**src/rtl/mult_pipe_pkg.sv**
```systemverilog
// Shared types and sizing helpers for the parametrised pipelined multiplier.
// MULT_PIPE_ACC_EN turns the output register into an accumulator and widens z to ACC_WIDTH.
package mult_pipe_pkg;

    typedef enum logic {
        BYPASS   = 1'b0,
        REGISTER = 1'b1
    } reg_mode_e;

    localparam int MAX_MID_STAGES = 3;

`ifdef MULT_PIPE_ACC_EN
    localparam bit ACC_EN = 1'b1;
`else
    localparam bit ACC_EN = 1'b0;
`endif

    function automatic int zw(input int a_w, input int b_w, input int acc_w);
        return ACC_EN ? acc_w : a_w + b_w;
    endfunction

    // The accumulator always occupies the output stage, whatever REG_OUT says.
    function automatic int lat(input int reg_in_a, input int reg_in_b,
                               input int mid_stages, input int reg_out);
        int in_stage;
        in_stage = (reg_in_a > reg_in_b) ? reg_in_a : reg_in_b;
        return in_stage + mid_stages + (ACC_EN ? 1 : reg_out);
    endfunction

endpackage

```
**src/rtl/mult_pipe_nxn_if.sv**
```systemverilog
// Operand, control and result bundle between a stimulus source and mult_pipe_nxn.
// acc_en/acc_ld exist only when MULT_PIPE_ACC_EN is defined.
interface mult_pipe_nxn_if #(
    parameter int A_WIDTH = 9,
    parameter int B_WIDTH = 9,
    parameter int ZW      = 18
);
    logic               strobe;
    logic               cea;
    logic               ceb;
    logic               rsta;
    logic               rstb;
    logic               ceo;
    logic               rsto;
    logic               a_signed;
    logic               b_signed;
    logic [A_WIDTH-1:0] a;
    logic [B_WIDTH-1:0] b;
    logic               in_valid;
    logic [ZW-1:0]      z;
    logic               out_valid;
`ifdef MULT_PIPE_ACC_EN
    logic               acc_en;
    logic               acc_ld;
`endif

    modport master (
        output strobe, cea, ceb, rsta, rstb, ceo, rsto,
        output a_signed, b_signed, a, b, in_valid,
`ifdef MULT_PIPE_ACC_EN
        output acc_en, acc_ld,
`endif
        input  z, out_valid
    );

    modport slave (
        input  strobe, cea, ceb, rsta, rstb, ceo, rsto,
        input  a_signed, b_signed, a, b, in_valid,
`ifdef MULT_PIPE_ACC_EN
        input  acc_en, acc_ld,
`endif
        output z, out_valid
    );

endinterface

```
**src/rtl/mult_pipe_reg.sv**
```systemverilog
// One pipeline register: async clear, strobe-gated sync clear (wins over CE), strobe-gated load.
// With EN = BYPASS it collapses to a wire and its control pins are ignored.
module mult_pipe_reg
    import mult_pipe_pkg::*;
#(
    parameter int        W  = 1,
    parameter reg_mode_e EN = REGISTER
) (
    input  logic         clk,
    input  logic         rst,
    input  logic         strobe,
    input  logic         ce,
    input  logic         srst,
    input  logic [W-1:0] d,
    output logic [W-1:0] q
);

    generate
        if (EN == REGISTER) begin : g_reg
            logic [W-1:0] q_r;

            always_ff @(posedge clk or posedge rst) begin
                if (rst) begin
                    q_r <= '0;
                end else if (strobe && srst) begin
                    q_r <= '0;
                end else if (strobe && ce) begin
                    q_r <= d;
                end
            end

            assign q = q_r;
        end else begin : g_byp
            logic unused_ctl;
            assign unused_ctl = ^{clk, rst, strobe, ce, srst};
            assign q = d;
        end
    endgenerate

endmodule

```
**src/rtl/mult_pipe_nxn.sv**
```systemverilog
// Parametrised signed/unsigned multiplier: optional input regs, 0..3 product stages, optional output reg.
// Latency L strobe steps; no backpressure, strobe low freezes every stage. MULT_PIPE_ACC_EN adds an accumulator.
module mult_pipe_nxn
    import mult_pipe_pkg::*;
#(
    parameter int A_WIDTH    = 9,
    parameter int B_WIDTH    = 9,
    parameter int REG_IN_A   = 1,
    parameter int REG_IN_B   = 1,
    parameter int MID_STAGES = 0,
    parameter int REG_OUT    = 0,
    parameter int ACC_WIDTH  = 48
) (
    input logic           clk,
    input logic           rst,
    mult_pipe_nxn_if.slave bus
);

    localparam int ZW = zw(A_WIDTH, B_WIDTH, ACC_WIDTH);
    localparam int L  = lat(REG_IN_A, REG_IN_B, MID_STAGES, REG_OUT);

    // Signed flag rides in the MSB so it shares its operand's CE and reset.
    logic [A_WIDTH:0] a_q;
    logic [B_WIDTH:0] b_q;

    mult_pipe_reg #(.W(A_WIDTH + 1), .EN(REG_IN_A != 0 ? REGISTER : BYPASS)) u_reg_a (
        .clk    (clk),
        .rst    (rst),
        .strobe (bus.strobe),
        .ce     (bus.cea),
        .srst   (bus.rsta),
        .d      ({bus.a_signed, bus.a}),
        .q      (a_q)
    );

    mult_pipe_reg #(.W(B_WIDTH + 1), .EN(REG_IN_B != 0 ? REGISTER : BYPASS)) u_reg_b (
        .clk    (clk),
        .rst    (rst),
        .strobe (bus.strobe),
        .ce     (bus.ceb),
        .srst   (bus.rstb),
        .d      ({bus.b_signed, bus.b}),
        .q      (b_q)
    );

    logic signed [A_WIDTH:0] a_ext;
    logic signed [B_WIDTH:0] b_ext;
    logic signed [ZW-1:0]    prod;

    // Only the low ZW bits are ever kept, so multiplying at width ZW is exact modulo 2^ZW.
    assign a_ext = {a_q[A_WIDTH] & a_q[A_WIDTH-1], a_q[A_WIDTH-1:0]};
    assign b_ext = {b_q[B_WIDTH] & b_q[B_WIDTH-1], b_q[B_WIDTH-1:0]};
    assign prod  = ZW'(a_ext) * ZW'(b_ext);

    logic [MID_STAGES:0][ZW-1:0] stage;
    assign stage[0] = prod;

    for (genvar i = 0; i < MID_STAGES; i++) begin : g_mid
        mult_pipe_reg #(.W(ZW), .EN(REGISTER)) u_reg_mid (
            .clk    (clk),
            .rst    (rst),
            .strobe (bus.strobe),
            .ce     (bus.ceo),
            .srst   (bus.rsto),
            .d      (stage[i]),
            .q      (stage[i+1])
        );
    end

    logic [ZW-1:0] z_q;

`ifdef MULT_PIPE_ACC_EN
    logic [ZW-1:0] acc_d;
    logic          acc_ce;

    // acc_ld beats acc_en; rsto beats both through the register's sync-clear priority.
    always_comb begin
        acc_d  = bus.acc_ld ? stage[MID_STAGES] : z_q + stage[MID_STAGES];
        acc_ce = bus.ceo & (bus.acc_ld | bus.acc_en);
    end

    mult_pipe_reg #(.W(ZW), .EN(REGISTER)) u_reg_out (
        .clk    (clk),
        .rst    (rst),
        .strobe (bus.strobe),
        .ce     (acc_ce),
        .srst   (bus.rsto),
        .d      (acc_d),
        .q      (z_q)
    );
`else
    mult_pipe_reg #(.W(ZW), .EN(REG_OUT != 0 ? REGISTER : BYPASS)) u_reg_out (
        .clk    (clk),
        .rst    (rst),
        .strobe (bus.strobe),
        .ce     (bus.ceo),
        .srst   (bus.rsto),
        .d      (stage[MID_STAGES]),
        .q      (z_q)
    );
`endif

    assign bus.z = z_q;

    generate
        if (L == 0) begin : g_vld_byp
            assign bus.out_valid = bus.in_valid;
        end else begin : g_vld_pipe
            logic [L-1:0] vld_sr;

            always_ff @(posedge clk or posedge rst) begin
                if (rst) begin
                    vld_sr <= '0;
                end else if (bus.strobe) begin
                    vld_sr <= bus.rsto ? '0 : L'({vld_sr, bus.in_valid});
                end
            end

            assign bus.out_valid = vld_sr[L-1];
        end
    endgenerate

endmodule
```
**src/flat_wrapper.sv**
```systemverilog
// flat-port wrapper written by rule: the top's interface ports become plain ports
module mult_pipe_nxn_flat import mult_pipe_pkg::*;
#(
    parameter int A_WIDTH    = 9,
    parameter int B_WIDTH    = 9,
    parameter int REG_IN_A   = 1,
    parameter int REG_IN_B   = 1,
    parameter int MID_STAGES = 0,
    parameter int REG_OUT    = 0,
    parameter int ACC_WIDTH  = 48
)
  (clk, rst, bus_strobe, bus_cea, bus_ceb, bus_rsta, bus_rstb, bus_ceo, bus_rsto, bus_a_signed, bus_b_signed, bus_a, bus_b, bus_in_valid, bus_z, bus_out_valid);
  mult_pipe_nxn_if #(.A_WIDTH(A_WIDTH), .B_WIDTH(B_WIDTH)) bus_i ();
  input logic clk;
  input logic rst;
  input wire logic [$bits(bus_i.strobe)-1:0] bus_strobe;
  input wire logic [$bits(bus_i.cea)-1:0] bus_cea;
  input wire logic [$bits(bus_i.ceb)-1:0] bus_ceb;
  input wire logic [$bits(bus_i.rsta)-1:0] bus_rsta;
  input wire logic [$bits(bus_i.rstb)-1:0] bus_rstb;
  input wire logic [$bits(bus_i.ceo)-1:0] bus_ceo;
  input wire logic [$bits(bus_i.rsto)-1:0] bus_rsto;
  input wire logic [$bits(bus_i.a_signed)-1:0] bus_a_signed;
  input wire logic [$bits(bus_i.b_signed)-1:0] bus_b_signed;
  input wire logic [$bits(bus_i.a)-1:0] bus_a;
  input wire logic [$bits(bus_i.b)-1:0] bus_b;
  input wire logic [$bits(bus_i.in_valid)-1:0] bus_in_valid;
  output wire logic [$bits(bus_i.z)-1:0] bus_z;
  output wire logic [$bits(bus_i.out_valid)-1:0] bus_out_valid;
  assign bus_i.strobe = bus_strobe;
  assign bus_i.cea = bus_cea;
  assign bus_i.ceb = bus_ceb;
  assign bus_i.rsta = bus_rsta;
  assign bus_i.rstb = bus_rstb;
  assign bus_i.ceo = bus_ceo;
  assign bus_i.rsto = bus_rsto;
  assign bus_i.a_signed = bus_a_signed;
  assign bus_i.b_signed = bus_b_signed;
  assign bus_i.a = bus_a;
  assign bus_i.b = bus_b;
  assign bus_i.in_valid = bus_in_valid;
  assign bus_z = bus_i.z;
  assign bus_out_valid = bus_i.out_valid;
  mult_pipe_nxn #(.A_WIDTH(A_WIDTH), .B_WIDTH(B_WIDTH), .REG_IN_A(REG_IN_A), .REG_IN_B(REG_IN_B), .MID_STAGES(MID_STAGES), .REG_OUT(REG_OUT), .ACC_WIDTH(ACC_WIDTH)) u_core (.clk(clk), .rst(rst), .bus(bus_i));
endmodule
```
**config.mk**
```make
export PLATFORM = ihp-sg13g2
export DESIGN_NAME = mult_pipe_nxn_flat
export DESIGN_NICKNAME = d
export VERILOG_FILES = /design/src/rtl/mult_pipe_pkg.sv /design/src/rtl/mult_pipe_nxn_if.sv /design/src/rtl/mult_pipe_reg.sv /design/src/rtl/mult_pipe_nxn.sv /design/src/flat_wrapper.sv
export SDC_FILE = /design/constraint.sdc
export NUM_CORES = 1
export LEC_CHECK = 0
export ABC_AREA = 0
export ABC_CLOCK_PERIOD_IN_PS = 3000
export BUFFER_PORTS_ARGS = -buffer_cell sg13g2_buf_4
export CAP_MARGIN = 20
export CORE_ASPECT_RATIO = 0.5
export CORE_MARGIN = 25
export CORE_UTILIZATION = 29
export DETAILED_ROUTE_END_ITERATION = 8
export SLEW_MARGIN = 20
export SYNTH_ARGS = -nofsm -noshare
export SYNTH_HDL_FRONTEND = slang
export SYNTH_SLANG_ARGS = --single-unit
```
**constraint.sdc**
```tcl
create_clock -name clk -period 3 [get_ports clk]
set_input_delay 0 -clock clk [delete_from_list [all_inputs] [get_ports clk]]
set_output_delay 0 -clock clk [all_outputs]
set_load 0.05 [all_outputs]
```
# Word level (Yosys, flattened, before mapping)
# Cells that the tools add are included.
totals:
  ff_bits: 21
  latchBits: 0
  ramBits: 0
  rom_bits: 0
  in_bits: 30
  word_cells: 17
  mem_count: 0
op_classes:
  addsub: 0
  mul: 1
  div: 0
  n_lt_le_gt_ge: 0
  eq_ne: 0
  n_shift: 0
  mux: 5
  bitwise: 2
  n_reduce_logical: 6
ops:
  columns: ["cell", "count"]
  rows:
  - ["$mux 10", 4]
  - ["$mul 10x10->18", 1]
  - ["$logic_and 1x1->1", 4]
  - ["$reduce_bool 2->1", 2]
  - ["$and 1x1->1", 2]
  - ["$mux 1", 1]

# Longest topological paths before layout
# Gate-level depths: netlist (run 1).
depth:
  word_depth: 3
  ltp_mapped: 22
  depth_no_buf: 17

# Cells and area by module
# A second synthesis (run 1) with hierarchy kept.
unflattened:
  cells_unflattened: 951
  hier_area_um2: 10512.0
by_module_without_submodules:
  columns: ["mod", "instances", "cells_per_inst", "area_per_inst_um2", "seq_area_each_um2"]
  rows:
  - ["mult_pipe_nxn", 1, 841, 8828.2, 49.0]
  - ["mult_pipe_reg at u_core.u_reg_a ...", 2, 46, 776.6, 489.9]
  - ["mult_pipe_reg at u_core.u_reg_out", 1, 18, 130.6, 0.0]

# Worst setup path before layout (run 1)
# No wires, ideal clock.
synth_timing:
  kind: "flip-flop to output port"
  start: "reg u_core.u_reg_b.g_reg.q_r[9] (netlist: u_core.u_reg_b.q[9])"
  end: "out bus_z[16]"
  arrival_ns: 2.799
  t_required_ns: 3.000
  slack_ns: 0.201
  stages_incl_launch_ff: 18
  cell_sequence: "dfrbpq_1 -> buf_16 -> nor2b_2 -> mux2_1 -> xor2_1 -> xor2_1 -> xor2_1 -> xor2_1 -> xnor2_1 -> xnor2_1 -> xnor2_1 -> xor2_1 -> a221oi_1 -> and3_1 -> nand3b_1 -> a21o_2 -> a21o_1 -> xnor2_1"
synth_via:
  elab_chain_cells: 2
synth_rtl:
  columns: ["item", "line_no", "rtl"]
  rows:
  - ["start: declaration", "mult_pipe_reg.sv:20", "logic [W-1:0] q_r;"]
  - ["start signal: assignment", "mult_pipe_reg.sv:24", "q_r <= '0;"]
  - ["start signal: assignment", "mult_pipe_reg.sv:26", "q_r <= '0;"]
  - ["start signal: assignment", "mult_pipe_reg.sv:28", "q_r <= d;"]
  - ["$and 1x1->1", "mult_pipe_nxn.sv:52", "assign b_ext = {b_q[B_WIDTH] & b_q[B_WIDTH-1], b_q[B_WIDTH-1:0]};"]
  - ["$mul 10x10->18", "mult_pipe_nxn.sv:53", "assign prod = ZW'(a_ext) * ZW'(b_ext);"]
  - ["end: declaration", "flat_wrapper.sv:28", "output wire logic [$bits(bus_i.z)-1:0] bus_z;"]
# No other way between the ends.

# Final worst setup path (run 1)
layout_timing:
  start: "reg u_core.u_reg_a.g_reg.q_r[4] (netlist: u_core.u_reg_a.q[4])"
  end: "out bus_z[17]"
layout_via:
  elab_chain_cells: 1
layout_rtl:
  columns: ["item", "line_no"]
  rows:
  - ["start: declaration", "mult_pipe_reg.sv:20"]
  - ["start signal: assignment", "mult_pipe_reg.sv:24"]
  - ["start signal: assignment", "mult_pipe_reg.sv:26"]
  - ["start signal: assignment", "mult_pipe_reg.sv:28"]
  - ["$mul 10x10->18", "mult_pipe_nxn.sv:53"]
# No other way between the ends.

==> impl_metrics.tcl, run 1 <==
set metrics [dict create \
    final_max_slew_viol_count 0 \
    routabilityCongestion 0.453 \
    synth_area_per_cell_um2 11.4 \
    grt_pass1_vias 6007 \
    syn_inst 878 \
    vias 6291 \
    clockBufferDepth 2 \
    synthFlopType "dfrbpq_1" \
    stdcell_area_mm2 0.0123 \
    fin_crit_sh_pct 103 \
    clk_latency_ps 140 \
    grt-ovfl-total 0 \
    final_hold_viol_count 0 \
    clock_power_share_pct 15.8 \
    tritoncts "built" \
    drc 0 \
    power.density_mw_per_mm2 103 \
    place_area_mm2 0.0110 \
    rsz0062_at_grt "yes" \
    std_cell_rows 34 \
    root_buffer "buf_8" \
    htreeDepth 2 \
    cap_violations 0 \
    r2r_slack_ps 2220 \
    vias_per_cell 5.73 \
    cp-end-kind "primary output" \
    p_leak_nw 1390 \
    start_util_pct 29.6 \
    combPwrFrac_pct 49.7 \
    clock-sinks 21 \
    fmax_mhz 325 \
    p_int_mw 0.829 \
    cp-start-kind "flip-flop" \
    failed_checks "negative setup slack" \
    clock_skew_ps 0 \
    die_area_mm2 0.0565 \
    dp_hpwl_um 17600 \
    grt_pass1_wl_um 35600 \
    metal4_length_um 849 \
    dr.pass1.iters 4 \
    drt_iter0_markers 305 \
    synthTopCellsByArea "xnor2_1 (17%), dfrbpq_1 (10%), nand2_1 (9.4%)" \
    wire_per_inst_um 20.1 \
    drive_gt1_share_pct 14.9 \
    nets 1126 \
    vdd.ir_drop.worst_uv 2390 \
    worstSetupPathType "flip-flop to primary output" \
    final_antenna_net_count 0 \
    whs_ps 14.9 \
    die_h_um 181 \
    grt.total_usage_pct 4.88 \
    fanout_violations 0 \
    numCtsBuffers 5 \
    nWellTaps 0 \
    synthesis.nets 908 \
    core_mm2 0.0336 \
    post-place-ws_ps -7.66 \
    ys_warn_count 1 \
    synth-seq-cells 21 \
    p_switching_mw 0.433 \
    netSwitchingFraction_pct 34.3 \
    pwr-share-seq_pct 34.5 \
    diodes 0 \
    arrival_ps 3080 \
    worstPathMaxFanout 8 \
    antenna_found_initial 0 \
    tightest_slew_ps 240 \
    synth_top_area_share_pct 16.9 \
    path_clk_slew_ps 30 \
    wl_um 22100 \
    yosys.area.top_type "xnor2_1" \
    portBuffers 47 \
    cp.required_ps 3000 \
    synthDistinctLibCells 32 \
    dieWidth_um 312 \
    slew_headroom_pct 90.4 \
    metal2_length_um 13200 \
    final-setup-viol-count 2 \
    period_minus_slack_ps 3080 \
    metal3_length_um 8000 \
    hold_class "input pin to flip-flop" \
    status "complete, but fails checks" \
    syn-cell-area_mm2 0.00997 \
    ios 49 \
    ys_seq_area_share_pct 10.3 \
    grt_max_degree 9 \
    finalWorstSetupSlack_ps -77.5 \
    syn_to_final_growth_pct 23.0 \
]
[critical path, stage by stage (launching register included)]
cell	delay (ps)
dfrbpq_2	190
buf_8	80
buf_8	80
a22oi_1	70
o21ai_1	180
xor2_1	170
xnor2_1	120
xor2_1	180
buf_1	120
nand2_2	60
a221oi_1	200
xor2_1	200
o21ai_1	120
o21ai_1	70
buf_2	110
a221oi_1	90
o21ai_1	120
nand3b_1	160
a21o_2	190
a221oi_1	100
a221oi_1	70
mux2_1	160
buf_8	100
[worst paths after layout]
kind,startpoint,endpoint,cells past startpoint
max,u_core.u_reg_a.q[4],bus_z[17],22
min,bus_rsto,u_core.bus.out_valid,2
max reg2reg,u_core.u_reg_b.q[0],u_core.u_reg_b.q[0],3
min reg2reg,u_core.bus.out_valid,u_core.bus.out_valid,2
max in group asynchronous,rst,u_core.u_reg_b.q[7],3
min in group asynchronous,rst,u_core.bus.out_valid,2
[cell usage after synthesis (2+ instances only)]
library cell and count:
a21o_1 21, a21oi_1 43, a221oi_1 22, a22oi_1 45, and2_1 34, and3_1 9
buf_1 24, buf_2 25, buf_4 10, buf_8 13, dfrbpq_1 21, inv_1 46
mux2_1 9, nand2_1 129, nand2_2 2, nand2b_1 27, nand3_1 16, nand3b_1 5
nand4_1 16, nor2_1 57, nor2b_1 11, nor3_1 12, nor4_1 3, o21ai_1 76
or2_1 18, or3_1 5, xnor2_1 116, xor2_1 59
[cells by family after synthesis]
kind of cell,Yosys count,share of synthesized area [%]
and+or+nand+nor,345,29.1
AOI/OAI and AO/OA,209,21.9
xor gates and xnor gates,175,25.5
buffers and inverters,119,11.5
DFF,21,10.3
muxes,9,1.64
[cell type report]
type,instances,area [µm²]
multi-input combinational,738,7910
fill,2265,21400
clock buffer,5,118
timing repair buffer,284,2900
sequential,21,1060
clock inverter,3,16.3
inverter,46,250
[routing by layer]
| metal | global-route usage, % | share of wire [%] | up-vias |
|---|---|---|---|
| Metal5 | 0 | 0 | - |
| Metal4 | 0.0376 | 3.8 | 0 |
| Metal3 | 6.66 | 36 | 160 |
| Metal2 | 13.6 | 60 | 2749 |
| Metal1 | - | - | 3382 |
[power groups by stage]
stage | Combinational [mW] | Sequential, mW | Clock [mW]
3_3_place_gp | 0.542 | 0.434 | 0
3_5_place_dp | 0.557 | 0.435 | 0
5_1_grt | 0.683 | 0.438 | 0.212
2_1_floorplan | 0.419 | 0.416 | 0
6_report | 0.628 | 0.436 | 0.199
4_1_cts | 0.584 | 0.435 | 0.200
[timing repair]
item / 4_1_cts / 5_1_grt
endpoints found under the setup margin: 3 / 7
hold buffers: 0 / 0
gates resized for setup: 46 / 53
pin swaps: 43 / 79
setup buffers: 48 / 46
[per-stage QoR]
stage	setup TNS [ps]	instances	util, %	power (mW)
floorplan	0	878	-	0.835
global route	-1050	1097	36.5	1.33
finish	-99.6	1097	36.5	1.26
global placement	0	1002	32.8	0.976
detailed placement	-7.66	1002	32.8	0.992
CTS	0	1058	34.9	1.22
[sequential cells by signal (all words and copies together) (netlist names)]
register / flops
u_core.bus.out_valid: 1
u_core.u_reg_a.q: 10
u_core.u_reg_b.q: 10
[layout by cell type (no fill, tap or decap), types with 10 or more instances in the layout]
| master | n |
|---|---|
| nand2b_1 | 27 |
| buf_8 | 29 |
| xor2_1 | 59 |
| and2_1 | 32 |
| nor2_1 | 54 |
| nand4_1 | 16 |
| a21o_1 | 19 |
| a21oi_1 | 35 |
| o21ai_1 | 76 |
| nand2_2 | 11 |
| buf_2 | 31 |
| inv_1 | 49 |
| buf_1 | 179 |
| or2_1 | 18 |
| dfrbpq_2 | 19 |
| a221oi_1 | 22 |
| xnor2_1 | 116 |
| buf_4 | 49 |
| nand2_1 | 120 |
| nor3_1 | 10 |
| a22oi_1 | 45 |
| nand3_1 | 16 |
Note: power is estimated with default switching activity, not from simulation.
==> run 2: changes to the inputs <==
--- a/config.mk
+++ b/config.mk
@@ -13,6 +13,7 @@
 export CORE_MARGIN = 25
 export CORE_UTILIZATION = 29
 export DETAILED_ROUTE_END_ITERATION = 8
+export SETUP_SLACK_MARGIN = 0.3
 export SLEW_MARGIN = 20
 export SYNTH_ARGS = -nofsm -noshare
 export SYNTH_HDL_FRONTEND = slang
==> impl_metrics.tcl, run 2 (synthesized netlist as in run 1, its figures left out) <==
set metrics [dict create \
    status "complete, but fails checks" \
    failed_checks "negative setup slack" \
    cp-end-kind "primary output" \
    pwr-share-seq_pct 34.1 \
    metal2_length_um 13500 \
    finalWorstSetupSlack_ps -89.9 \
    numCtsBuffers 5 \
    period_minus_slack_ps 3090 \
    place_area_mm2 0.0108 \
    hold_class "input pin to flip-flop" \
    grt_pass1_wl_um 36100 \
    total_power_mw 1.28 \
    clock_skew_ps 0 \
    p_int_mw 0.839 \
    grt_pass1_vias 6038 \
    rsz0062_at_grt "yes" \
    final-setup-viol-count 4 \
    dieWidth_um 312 \
    r2r_start "u_core.u_reg_b.q[0]" \
    fanout_violations 0 \
    vdd.ir_drop.worst_uv 1650 \
    clock_power_share_pct 15.5 \
    drive_gt1_share_pct 14.2 \
    htreeDepth 2 \
    metal3_length_um 7870 \
    netSwitchingFraction_pct 34.3 \
    combPwrFrac_pct 50.4 \
    slew_headroom_pct 89.6 \
    core_mm2 0.0336 \
    finalNonFillerCells 1088 \
    reg2regPathDepth 3 \
    min_path_cells 2 \
    start_util_pct 29.6 \
    cp.required_ps 3000 \
    clock-sinks 21 \
    layout_commonest_cell "buf_1" \
    cp-start-kind "flip-flop" \
    r2r-end "u_core.u_reg_b.q[0]" \
    wire_per_inst_um 20.4 \
    cap_violations 0 \
    final_hold_viol_count 0 \
    nets 1117 \
    final_cell_mix "buf_1 (164), nand2_1 (125), xnor2_1 (116)" \
    dr.pass1.iters 4 \
    path_clk_slew_ps 30 \
    power.density_mw_per_mm2 105 \
    dp_cells 978 \
    vias 6371 \
    clockBufferDepth 2 \
    tightest_slew_ps 261 \
    tritoncts "built" \
    final_max_slew_viol_count 0 \
    drc 0 \
    stdcell_area_mm2 0.0122 \
    grt_max_degree 9 \
    routabilityCongestion 0.454 \
    die_h_um 181 \
    ios 49 \
    vias_per_cell 5.86 \
    fin_crit_sh_pct 103 \
    portBuffers 47 \
    grt-ovfl-total 0 \
    wl_um 22200 \
    fmax_mhz 324 \
    antenna_found_initial 0 \
    worstSetupPathType "flip-flop to primary output" \
    r2r_slack_ps 2260 \
    root_buffer "buf_8" \
    final_antenna_net_count 0 \
    clk_latency_ps 140 \
    arrival_ps 3090 \
    dp_hpwl_um 17500 \
    worstSetupEndpoint "bus_z[17]" \
    syn_to_final_growth_pct 22.1 \
    post-place-ws_ps -33.4 \
    p_switching_mw 0.438 \
    std_cell_rows 34 \
    drt_iter0_markers 301 \
    grt.total_usage_pct 4.95 \
    setup.worst_path.start "u_core.u_reg_b.q[1]" \
    metal4_length_um 736 \
    whs_ps 17.0 \
    diodes 0 \
    nWellTaps 0 \
    worstPathMaxFanout 7 \
    postCtsHoldBufs 0 \
    p_leak_nw 1410 \
    die_area_mm2 0.0565 \
]
==> run 2: how the worst min path moves through the flow <==
stage               slack [ps]                   end  startpoint
global route                10  u_core.bus.out_valid    bus_rsto
global placement           160  u_core.bus.out_valid    bus_rsto
detailed placement         160  u_core.bus.out_valid    bus_rsto
floorplan                   80  u_core.bus.out_valid    bus_rsto
finish                      20  u_core.bus.out_valid    bus_rsto
CTS                         10  u_core.bus.out_valid    bus_rsto
==> run 2: timing repair <==
item                                    in CTS  in global routing
endpoints found under the setup margin       6                  7
gates resized for setup                     76                 18
setup buffers                               83                 19
pin swaps                                   74                 33
==> run 2: cell type report <==
| type | count | area (µm²) |
|---|---|---|
| multi-input cells | 738 | 7870 |
| flip-flops and latches | 21 | 1050 |
| clock buffers | 5 | 118 |
| repair buffers | 275 | 2850 |
| inverters | 46 | 256 |
| fillers | 2236 | 21500 |
| clock inverters | 3 | 16.3 |
==> run 2: worst max-delay path, cell delays in order, from the launching register on <==
cell	delay, ps
dfrbpq_2	250
buf_1	150
nand4_1	110
o21ai_1	110
xor2_1	180
nand3_1	130
buf_4	120
and3_1	110
nor2_1	90
xnor2_1	120
buf_1	100
and2_1	80
a221oi_1	120
xor2_1	200
buf_1	110
a21oi_1	60
o21ai_1	130
nand3b_1	170
a21o_2	190
a221oi_1	100
a221oi_1	70
mux2_1	160
buf_8	100
==> run 2: power by group through the flow <==
stage / sequential [mW] / combinational (mW) / clock, mW
after floorplan: 0.417 / 0.419 / 0
after global placement: 0.435 / 0.526 / 0
after detailed placement: 0.435 / 0.541 / 0
after CTS: 0.436 / 0.616 / 0.200
after global routing: 0.438 / 0.701 / 0.213
final: 0.436 / 0.645 / 0.198
==> run 2: per-stage QoR <==
step | TNS, ps | util [%]
final | -227 | 36.2
after global routing | -1670 | 36.2
after CTS | 0 | 35.5
after detailed placement | -33.4 | 32.1
after global placement | 0 | 32.1
after floorplan | 0 | -
==> run 2: layer usage <==
| layer | GRT usage, % | part of all wire (%) |
|---|---|---|
| Metal2 | 14.1 | 61 |
| Metal3 | 6.52 | 36 |
| Metal4 | 0.0301 | 3.3 |
| Metal5 | 0 | 0 |
==> run 3: changes to the inputs <==
--- a/config.mk
+++ b/config.mk
@@ -14,6 +14,7 @@
 export CORE_UTILIZATION = 29
 export DETAILED_ROUTE_END_ITERATION = 8
 export SETUP_SLACK_MARGIN = 0.3
+export SKIP_LAST_GASP = 1
 export SLEW_MARGIN = 20
 export SYNTH_ARGS = -nofsm -noshare
 export SYNTH_HDL_FRONTEND = slang
==> impl_metrics.tcl, run 3 (synthesized netlist as in run 1, its figures left out) <==
set metrics [dict create \
    grt_max_degree 9 \
    worstPathMaxFanout 4 \
    fanout_violations 0 \
    grt_pass1_vias 6038 \
    start_util_pct 29.6 \
    layout_commonest_cell "buf_1" \
    hold_class "input pin to flip-flop" \
    clk_latency_ps 140 \
    numCtsBuffers 5 \
    min_path_cells 2 \
    dp_hpwl_um 17500 \
    grt.total_usage_pct 4.95 \
    critPathMaxStageDelay_ps 210 \
    core_mm2 0.0336 \
    grt_pass1_wl_um 36100 \
    post-place-ws_ps -33.4 \
    netSwitchingFraction_pct 34.3 \
    antenna_found_initial 0 \
    status "complete, but fails checks" \
    slew_headroom_pct 89.6 \
    final_hold_viol_count 0 \
    dp_cells 978 \
    clockBufferDepth 2 \
    p_switching_mw 0.438 \
    cp-start-kind "flip-flop" \
    diodes 0 \
    metal4_length_um 764 \
    r2r-end "u_core.u_reg_b.q[0]" \
    worstSetupPathType "flip-flop to primary output" \
    combPwrFrac_pct 50.2 \
    pwr-share-seq_pct 34.2 \
    final_max_slew_viol_count 0 \
    reg2regPathDepth 3 \
    die_h_um 181 \
    vdd.ir_drop.worst_uv 1650 \
    ios 49 \
    routabilityCongestion 0.454 \
    htreeDepth 2 \
    tritoncts "built" \
    root_buffer "buf_8" \
    clock_skew_ps 0 \
    metal3_length_um 7890 \
    final.setup.tns_ps -170 \
    finalNonFillerCells 1088 \
    slowest_stage "dfrbpq_2" \
    path_clk_slew_ps 30 \
    grt-ovfl-total 0 \
    p_int_mw 0.835 \
    failed_checks "negative setup slack" \
    cp-end-kind "primary output" \
    hold_start "bus_rsto" \
    arrival_ps 3080 \
    vias 6349 \
    cp_common_cell "buf_1" \
    dieWidth_um 312 \
    fmax_mhz 325 \
    drive_gt1_share_pct 13.9 \
    finalWorstSetupSlack_ps -79.4 \
    drt_iter0_markers 295 \
    fill_cells 2236 \
    final_cell_mix "buf_1 (167), nand2_1 (125), xnor2_1 (116)" \
    nWellTaps 0 \
    setup.worst_path.start "u_core.u_reg_b.q[5]" \
    power.density_mw_per_mm2 105 \
    cp.required_ps 3000 \
    std_cell_rows 34 \
    nets 1117 \
    period_minus_slack_ps 3080 \
    tightest_slew_ps 261 \
    fin_crit_sh_pct 103 \
    r2r_slack_ps 2260 \
    dr.pass1.iters 4 \
    wl_um 22000 \
    metal2_length_um 13400 \
    final_antenna_net_count 0 \
    cap_violations 0 \
    portBuffers 47 \
    drc 0 \
    vias_per_cell 5.84 \
    p_leak_nw 1410 \
    worstHoldEndpoint "u_core.bus.out_valid" \
    clock_power_share_pct 15.6 \
    rsz0062_at_grt "yes" \
    die_area_mm2 0.0565 \
    syn_to_final_growth_pct 21.5 \
    total_power_mw 1.27 \
    r2r_start "u_core.u_reg_b.q[0]" \
    final-setup-viol-count 4 \
    clock-sinks 21 \
    wire_per_inst_um 20.2 \
]
[run 3: cell types whose count changed in the layout (fill, tap and decap cells not counted)]
cell | before | now
buf_1 | 164 | 167
buf_4 | 47 | 48
buf_8 | 30 | 26
[run 3: how the worst max path moves through the flow]
stage | to | slack (ps) | depth (start not counted)
floorplan | bus_z[16] | 280 | 17
global placement | bus_z[17] | 40 | 20
detailed placement | bus_z[17] | -30 | 20
CTS | bus_z[17] | 10 | 19
global route | bus_z[17] | -370 | 22
finish | bus_z[11] | -80 | 27
[run 3: what timing repair did]
| item | in CTS | in global routing |
|---|---|---|
| setup buffers | 83 | 19 |
| hold buffers | 0 | 0 |
| gates resized for setup | 76 | 11 |
| endpoints found under the setup margin | 6 | 7 |
| pin swaps | 74 | 30 |
| cloned | 0 | 0 |
[run 3: area by class of cell]
type / count / area (µm²) / area share (%)
repair buffers: 275 / 2790 / 23.1
inverters: 46 / 256 / 2.11
flip-flops and latches: 21 / 1050 / 8.71
clock inverters: 3 / 16.3 / 0.135
clock buffers: 5 / 118 / 0.974
multi-input cells: 738 / 7870 / 65.0
[run 3: stage by stage]
stage	util [%]	instance area [µm²]	hold WS (ps)
after CTS	35.5	11900	14.2
after floorplan	-	9970	80.7
final	36.0	12100	16.9
after global routing	36.0	12100	10.3
after global placement	32.1	10800	157
after detailed placement	32.1	10800	163
[run 3: power groups by stage]
stage	clock (mW)	combinational, mW	sequential (mW)
4_1_cts	0.200	0.616	0.436
2_1_floorplan	0	0.419	0.417
5_1_grt	0.213	0.695	0.438
3_5_place_dp	0	0.541	0.435
3_3_place_gp	0	0.526	0.435
6_report	0.198	0.640	0.436
[run 3: layer usage]
metal	track usage, %	vias to the layer above	share of wire, %
Metal1	-	3374	-
Metal2	14.1	2807	61
Metal3	6.52	168	36
Metal4	0.0301	0	3.5
Metal5	0	-	0
[run 3: worst max-delay path: cells and delay by family, from the launching register on]
family	cells	cell delay [ps]
compound gates	4	560
xor+xnor	5	680
flops	1	210
buf+inv	16	1240
simple gates	2	250
